$ cat src/rtl/alu_seq_ctrl.sv
// Button-stepped ALU sequencer: each debounced press captures A, then B, then
// computes and shows the result, then clears the display.
//
// state | meaning
// ------+--------------------------------------------
// IDLE  | waiting for the press that captures A
// GOT_A | A held, waiting for the press that captures B
// GOT_B | A and B held, next press computes the result
// SHOW  | result valid for display, next press clears it
module alu_seq_ctrl #(
   parameter int DB_LEN = 1000000
) (
   input  logic       clkt,
   input  logic       rst,
   input  logic       button,
   input  logic [3:0] asw,
   input  logic [3:0] bsw,
   input  logic [1:0] in,
   output logic       aload,
   output logic       bload,
   output logic [3:0] a_val,
   output logic [3:0] b_val,
   output logic [1:0] op_q,
   output logic [7:0] result,
   output logic       res_valid,
   output logic [1:0] state
);

   localparam int CW = (DB_LEN > 1) ? $clog2(DB_LEN) : 1;
   localparam logic [CW-1:0] DB_MAX = CW'(DB_LEN - 1);

   typedef enum logic [1:0] {
      IDLE  = 2'd0,
      GOT_A = 2'd1,
      GOT_B = 2'd2,
      SHOW  = 2'd3
   } state_t;

   logic          sync1_q, sync1_d;
   logic          sync2_q, sync2_d;
   logic [CW-1:0] db_cnt_q, db_cnt_d;
   logic          db_lvl_q, db_lvl_d;
   logic          db_prev_q, db_prev_d;
   logic          step;

   state_t        state_q, state_d;
   logic [3:0]    a_val_q, a_val_d;
   logic [3:0]    b_val_q, b_val_d;
   logic [1:0]    op_sel_q, op_sel_d;
   logic [7:0]    result_q, result_d;
   logic          res_valid_q, res_valid_d;
   logic          aload_q, aload_d;
   logic          bload_q, bload_d;
   logic [7:0]    alu_res;
   logic [7:0]    a_ext, b_ext;

   // The counter only runs while the synchronized input disagrees with the
   // accepted level, so any glitch back to the old level restarts the count.
   always_comb begin
      sync1_d   = button;
      sync2_d   = sync1_q;
      db_cnt_d  = '0;
      db_lvl_d  = db_lvl_q;
      db_prev_d = db_lvl_q;
      if (sync2_q != db_lvl_q) begin
         if (db_cnt_q == DB_MAX) begin
            db_lvl_d = sync2_q;
            db_cnt_d = '0;
         end else begin
            db_cnt_d = db_cnt_q + CW'(1);
         end
      end
   end

   assign step = db_lvl_q & ~db_prev_q;

   assign a_ext = {4'b0000, a_val_q};
   assign b_ext = {4'b0000, b_val_q};

   always_comb begin
      alu_res = 8'h00;
      case (in)
         2'd0:    alu_res = a_ext + b_ext;
         2'd1:    alu_res = a_ext - b_ext;
         2'd2:    alu_res = a_ext * b_ext;
         default: alu_res = a_ext & b_ext;
      endcase
   end

   always_comb begin
      state_d     = state_q;
      a_val_d     = a_val_q;
      b_val_d     = b_val_q;
      op_sel_d    = op_sel_q;
      result_d    = result_q;
      res_valid_d = res_valid_q;
      aload_d     = 1'b0;
      bload_d     = 1'b0;
      if (step) begin
         case (state_q)
            IDLE: begin
               a_val_d = asw;
               aload_d = 1'b1;
               state_d = GOT_A;
            end
            GOT_A: begin
               b_val_d = bsw;
               bload_d = 1'b1;
               state_d = GOT_B;
            end
            GOT_B: begin
               op_sel_d    = in;
               result_d    = alu_res;
               res_valid_d = 1'b1;
               state_d     = SHOW;
            end
            default: begin
               res_valid_d = 1'b0;
               state_d     = IDLE;
            end
         endcase
      end
   end

   always_ff @(posedge clkt) begin
      if (rst) begin
         sync1_q     <= 1'b0;
         sync2_q     <= 1'b0;
         db_cnt_q    <= '0;
         db_lvl_q    <= 1'b0;
         db_prev_q   <= 1'b0;
         state_q     <= IDLE;
         a_val_q     <= 4'h0;
         b_val_q     <= 4'h0;
         op_sel_q    <= 2'd0;
         result_q    <= 8'h00;
         res_valid_q <= 1'b0;
         aload_q     <= 1'b0;
         bload_q     <= 1'b0;
      end else begin
         sync1_q     <= sync1_d;
         sync2_q     <= sync2_d;
         db_cnt_q    <= db_cnt_d;
         db_lvl_q    <= db_lvl_d;
         db_prev_q   <= db_prev_d;
         state_q     <= state_d;
         a_val_q     <= a_val_d;
         b_val_q     <= b_val_d;
         op_sel_q    <= op_sel_d;
         result_q    <= result_d;
         res_valid_q <= res_valid_d;
         aload_q     <= aload_d;
         bload_q     <= bload_d;
      end
   end

   assign aload     = aload_q;
   assign bload     = bload_q;
   assign a_val     = a_val_q;
   assign b_val     = b_val_q;
   assign op_q      = op_sel_q;
   assign result    = result_q;
   assign res_valid = res_valid_q;
   assign state     = state_q;

endmodule

$ cat config.mk
export PLATFORM = ihp-sg13g2
export DESIGN_NAME = alu_seq_ctrl
export DESIGN_NICKNAME = d
export VERILOG_FILES = /design/src/rtl/alu_seq_ctrl.sv
export SDC_FILE = /design/constraint.sdc
export NUM_CORES = 1
export LEC_CHECK = 0
export ABC_AREA = 1
export BUFFER_PORTS_ARGS = -buffer_cell sg13g2_buf_1
export CORE_MARGIN = 25
export CORE_UTILIZATION = 30
export DETAILED_ROUTE_END_ITERATION = 8
export PLACE_DENSITY = 0.52
export SLEW_MARGIN = 20
export SYNTH_ARGS = -nofsm -noshare
export SYNTH_HDL_FRONTEND = slang
export SYNTH_SLANG_ARGS = --single-unit
$ cat constraint.sdc
create_clock -name clkt -period 2.45 [get_ports clkt]
set_input_delay 0.1225 -clock clkt [delete_from_list [all_inputs] [get_ports clkt]]
set_output_delay 0.1225 -clock clkt [all_outputs]
set_load 0.01 [all_outputs]
==> results of run 1 <==
## cell families (layout without fill, tap and decap cells)
logic type,count (synthesis),in the layout,synth area share
other,1,47,0.001515
XOR/XNOR,13,13,0.03939
AO/OA/AOI/OAI,71,71,0.1356
buffers and inverters,59,106,0.06970
AND/OR/NAND/NOR,151,151,0.2731
flip-flops,47,47,0.4807
## worst max-delay path, stage by stage, from the launching register on
cell and delay [ns]:
dfrbpq_1 0.29, nand2_1 0.15, inv_1 0.05, nand2_1 0.10, nand2_1 0.07, nand2_1 0.05
nand3_1 0.06, nand2_1 0.07, nor2_1 0.09, nor2_1 0.06, xor2_1 0.13, o21ai_1 0.18
nand2_1 0.10, nand2_1 0.04, nand2_1 0.06, nand2_1 0.04, nand2_1 0.05, a21oi_1 0.07
## power by group
| group | total (mW) | internal (mW) | switching [mW] |
|---|---|---|---|
| combinational | 0.0292 | 0.00713 | 0.0221 |
| sequential | 1.04 | 1.04 | 0.000578 |
| clock | 0.302 | 0.136 | 0.165 |
## stage by stage
stage / area, sq um / util
finish: 5528 / 0.3524
global route: 5528 / 0.3524
CTS: 5528 / 0.3524
detailed placement: 5392 / 0.3437
global placement: 5392 / 0.3437
floorplan: 5124 / -
## final cells by class
type,instances,area share
clock inverter,1,0.0009846
multi-input combinational,235,0.3883
sequential,47,0.4165
timing repair buffer,44,0.05776
inverter,52,0.05120
clock buffer,9,0.02363
tie,47,0.06170
## state kept, by name, indices dropped and copies added, names as in the netlist, 2 cells and up
signal    flops
b_val         4
result        8
op_q          2
db_cnt_q     20
a_val         4
state         2
## final timing paths
check,endpoint,slack (ns),depth (start not counted)
hold / removal,sync1_q$_SDFF_PP0_,0.04,2
setup reg to reg,result[7]$_SDFFE_PP0P_,0.65,17
hold reg to reg,sync2_q$_SDFF_PP0_,0.26,1
setup / recovery,result[7]$_SDFFE_PP0P_,0.65,17
## cells in the final DEF (no fill, tap or decap), drive strengths merged
cell type	n
nand4	2
nand3	12
o21ai	36
nand2b	2
a22oi	1
and3	1
buf	53
tiehi	47
xnor2	4
and2	4
nand3b	2
xor2	9
nor4	4
nor3	28
a21oi	33
nor2	45
a21o	1
nand2	41
dfrbpq	47
inv	53
nor2b	10
## per-layer routing
| layer | part of all wire | vias to the layer above |
|---|---|---|
| Metal5 | 0 | - |
| Metal4 | 0.0058 | 0 |
| Metal3 | 0.44 | 12 |
| Metal2 | 0.55 | 933 |
| Metal1 | - | 1285 |
==> flow_metrics.tcl, run 1 <==
set metrics [dict create \
    p_per_area_nw_per_um2 247.4 \
    use_metal3 0.06477 \
    clock.fmax_ghz 0.5551 \
    drc 0 \
    insertedDiodeCount 0 \
    maxSlewHeadroom 0.8260 \
    setup_viol 0 \
    drive_gt1_frac 0.05517 \
    grt_start_max_net_pins 9 \
    instances_no_fill 435 \
    mappedNetlistArea_sq_um 4790 \
    start_util 0.3053 \
    min_path_type "input pin to register" \
    fin_crit_ns 1.801 \
    metal3_length_mm 3.803 \
    fin_skew_ns 0.005076 \
    dieArea_sq_um 31100 \
    worst_slack_ns 0.6485 \
    worstPathArrival_ns 1.90 \
    crit_path_end_kind "register" \
    synth_top_cell_area_share 0.4807 \
    grt_pass1_vias 2448 \
    routedWlPerCell_um 19.74 \
    ctsResizeCount 0 \
    hold_slack_ns 0.03640 \
    multi_input_area_sq_um 2146 \
    synthCells 342 \
    vias 2230 \
    finalHoldViolCount 0 \
    metal4_usage 0 \
    dp_cells 425 \
    synth-main-ff-cell "dfrbpq_1" \
    post-route-period-util 0.7353 \
    seqCellArea_sq_um 2302 \
    maxCapViolCount 0 \
    crit_type "register to register" \
    dp_hpwl_mm 7.019 \
    start_kind "register" \
    drv_fanout 0 \
    place.gp.congestion 0.4901 \
    clk_path_buf_depth 2 \
    ios 36 \
    synth_warnings 1 \
    n_fill_cell 1076 \
    grt_pass1_wl_mm 14.37 \
    cts_buffers 9 \
    htreeDepth 3 \
    synth_area_leader_cell "dfrbpq_1" \
    cts.clk_slew.worst_paths_ns 0.05 \
    routed_wl_mm 8.588 \
    worstSetupStartpoint "b_val[2]$_SDFFE_PP0P_" \
    grt_overflow_total 0 \
    pre_cts_ws_ns 0.6827 \
    min-delay-start "button" \
    port_buffers 35 \
    clk_latency_ns 0.23 \
    grt-busiest-layer "Metal2" \
    reg2reg_from "b_val[2]$_SDFFE_PP0P_" \
    rsz0062_at_grt "no" \
    fin_total_pwr_mw 1.368 \
    ant_nets 0 \
    rows 33 \
    coreArea_sq_um 15690 \
    worst_slew_pin_slew_ns 0.4364 \
    metal2_usage 0.1010 \
    cp_max_fo 8 \
    leakage_nw 639.1 \
    yosysUniqueCellTypes 25 \
    syn_to_final_growth_pct 15.42 \
    nets 449 \
    drt_iter0_markers 85 \
    ys_seq_elements 47 \
    antenna_found_initial 0 \
    maxSlewViolCount 0 \
    post_cts.repair.setup_buffers 0 \
    wl_metal4_um 50 \
    status "finished clean" \
    root_buffer "buf_4" \
    first_pass_iters 4 \
    grt_usage 0.04047 \
    vias_per_cell 5.126 \
    synth.most_common_cell "inv_1" \
    die_h_um 176.4 \
    required_ns 2.55 \
    synth_area_leaders "dfrbpq_1, nor2_1, o21ai_1, a21oi_1, inv_1" \
    synth_commonest_cells "inv_1, dfrbpq_1, nor2_1, o21ai_1, nand2_1" \
    cts_sinks 47 \
    cts_tree "done" \
    synth.yosys.seq_area_share 0.4807 \
    irDropWorstVdd_uv 1753 \
    setup-tns-final_ns 0 \
    metal2_length_mm 4.733 \
    die_w_um 176.4 \
    postSynthAreaPerCell_sq_um 14.01 \
    cts_hold_buf 0 \
    well_tap_count 0 \
]
No activity file was read; power rests on OpenSTA's default activity.
==> run 2, diff against run 1 <==
clock period = 1.77 ns   (was 2.45 ns; I/O delays follow)
==> run 2 against run 1 <==
Against the previous run: highest routed layer unchanged; clock power grew 39%; global-route usage shrank 0.21 points; wire length grew 3.9%; die area is the same; largest power group unchanged; combinational power grew 45%; count of clock-buffer cells in the layout is the same; hold slack gained 0.024 ns; the run now ends with negative setup slack unresolved; via count grew 7.1%; critical path type unchanged.
==> flow_metrics.tcl, run 2 (same netlist as run 1, synthesis figures left out) <==
set metrics [dict create \
    cpMostUsedCell "buf_1" \
    die_h_um 176.4 \
    largest_reg_flops 20 \
    slowest_stage "dfrbpq_2" \
    crit_path_end_kind "register" \
    setup_viol 1 \
    grt_overflow_total 0 \
    syn_to_final_growth_pct 22.77 \
    well_tap_count 0 \
    worst_slew_pin_slew_ns 0.3641 \
    maxSlewViolCount 0 \
    cts_buffers 9 \
    metal2_length_mm 5.018 \
    n_fill_cell 1063 \
    crit_type "register to register" \
    min-delay-start "bsw[3]" \
    status "complete, but fails checks" \
    wl_metal4_um 88 \
    maxCapViolCount 0 \
    start_kind "register" \
    p_per_area_nw_per_um2 322.9 \
    ios 36 \
    violations "negative setup slack" \
    worstSetupStartpoint "db_cnt_q[0]$_SDFF_PP0_" \
    grt_pass1_vias 2353 \
    post-route-period-util 1.011 \
    dieArea_sq_um 31100 \
    irDropWorstVdd_uv 4335 \
    die_w_um 176.4 \
    vias 2388 \
    reg2reg_from "db_cnt_q[0]$_SDFF_PP0_" \
    port_buffers 35 \
    rsz0062_at_grt "yes" \
    fin_skew_ns 0.008102 \
    cts_tree "done" \
    coreArea_sq_um 15690 \
    worstPathArrival_ns 1.89 \
    cp_max_fo 3 \
    required_ns 1.87 \
    routedWlPerCell_um 18.67 \
    cts_sinks 47 \
    first_pass_iters 4 \
    drc 0 \
    seqCellArea_sq_um 2315 \
    insertedDiodeCount 0 \
    min_path_type "input pin to register" \
    final_common_cell "buf_1" \
    leakage_nw 620.1 \
    htreeDepth 3 \
    setup-tns-final_ns -0.01944 \
    multi_input_area_sq_um 2165 \
    clk_path_buf_depth 2 \
    start_util 0.3053 \
    root_buffer "buf_4" \
    grt_pass1_wl_mm 13.64 \
    routed_wl_mm 8.922 \
    drive_gt1_frac 0.07322 \
    ant_nets 0 \
    cts.clk_slew.worst_paths_ns 0.04 \
    rows 33 \
    crit_path_max_incr_delay_ns 0.19 \
    clk_latency_ns 0.23 \
    regMostFlops "db_cnt_q" \
    vias_per_cell 4.996 \
    metal3_length_mm 3.815 \
    dp_hpwl_mm 6.995 \
    place.gp.congestion 0.4900 \
    final_cell_mix "buf_1, inv_1, tiehi" \
    clock.fmax_ghz 0.5588 \
    worst_slack_ns -0.01944 \
    nets 492 \
    worstPathCellList "nand2_2 > nor2b_2 > nand2_2 > nor2b_2 > nand2_2 > nor2b_2 > buf_1 > buf_1 > buf_1 > buf_1 > buf_1 > buf_1 > buf_1 > buf_1 > buf_1 > buf_1 > buf_1 > buf_1 > buf_1 > buf_1 > buf_1 > nor3_1" \
    fin_crit_ns 1.789 \
    path_buf_inv 15 \
    finalCoreUtilization 0.3749 \
    maxSlewHeadroom 0.8548 \
    grt_usage 0.03841 \
    grt_start_max_net_pins 9 \
    drv_fanout 0 \
    crit_family "buffers and inverters" \
    drt_iter0_markers 94 \
    finalHoldViolCount 0 \
    antenna_found_initial 0 \
]
==> run 2: worst paths after layout <==
check | to | slack (ns) | cells after the start
setup / recovery | db_cnt_q[6]$_SDFF_PP0_ | -0.02 | 22
hold / removal | b_val[3]$_SDFFE_PP0P_ | 0.06 | 3
setup reg to reg | db_cnt_q[6]$_SDFF_PP0_ | -0.02 | 22
hold reg to reg | sync2_q$_SDFF_PP0_ | 0.26 | 1
==> run 2: routing by layer <==
layer / global-route usage / part of all wire / vias to the layer above
Metal2: 0.09571 / 0.56 / 985
Metal3: 0.06163 / 0.43 / 26
Metal1: - / - / 1377
Metal5: 0 / 0 / -
Metal4: 0 / 0.0099 / 0
==> run 2: tightest hold or removal path, delay by kind of cell <==
kind | cells | cell delay [ns]
AOI/OAI and AO/OA | 2 | 0.11
buffers and inverters | 1 | 0.05
==> run 2: report_power, final <==
group	internal, mW	total (mW)	switching, mW
clock	0.189	0.421	0.231
combinational	0.0115	0.0423	0.0307
sequential	1.43	1.44	0.000698
==> run 2: stage by stage <==
step                instance area (sq um)  instances  total power, mW  hold slack [ns]  worst slack (ns)
finish                               5880        478            1.899          0.06026          -0.01944
global route                         5880        478            1.966          0.03669           -0.1869
CTS                                  5610        445            1.921          0.04356           0.03226
floorplan                            5124        388            1.481           0.1786            0.2045
global placement                     5458        434            1.494           0.2382           0.09893
detailed placement                   5458        434            1.494           0.2388           0.03849
==> run 2: layout make-up <==
class / count / share of cell area
sequential: 47 / 0.3937
multi-input combinational: 235 / 0.3681
timing repair buffer: 87 / 0.1089
tie: 47 / 0.05801
inverter: 52 / 0.04813
clock buffer: 9 / 0.02222
clock inverter: 1 / 0.0009256
==> run 2: repair_timing <==
| action | in CTS | in global routing |
|---|---|---|
| endpoints found under the hold margin | 1 | 0 |
| gates resized for setup | 0 | 11 |
| hold buffers | 1 | 0 |
| setup endpoints to repair | 0 | 7 |
| setup buffers | 0 | 33 |
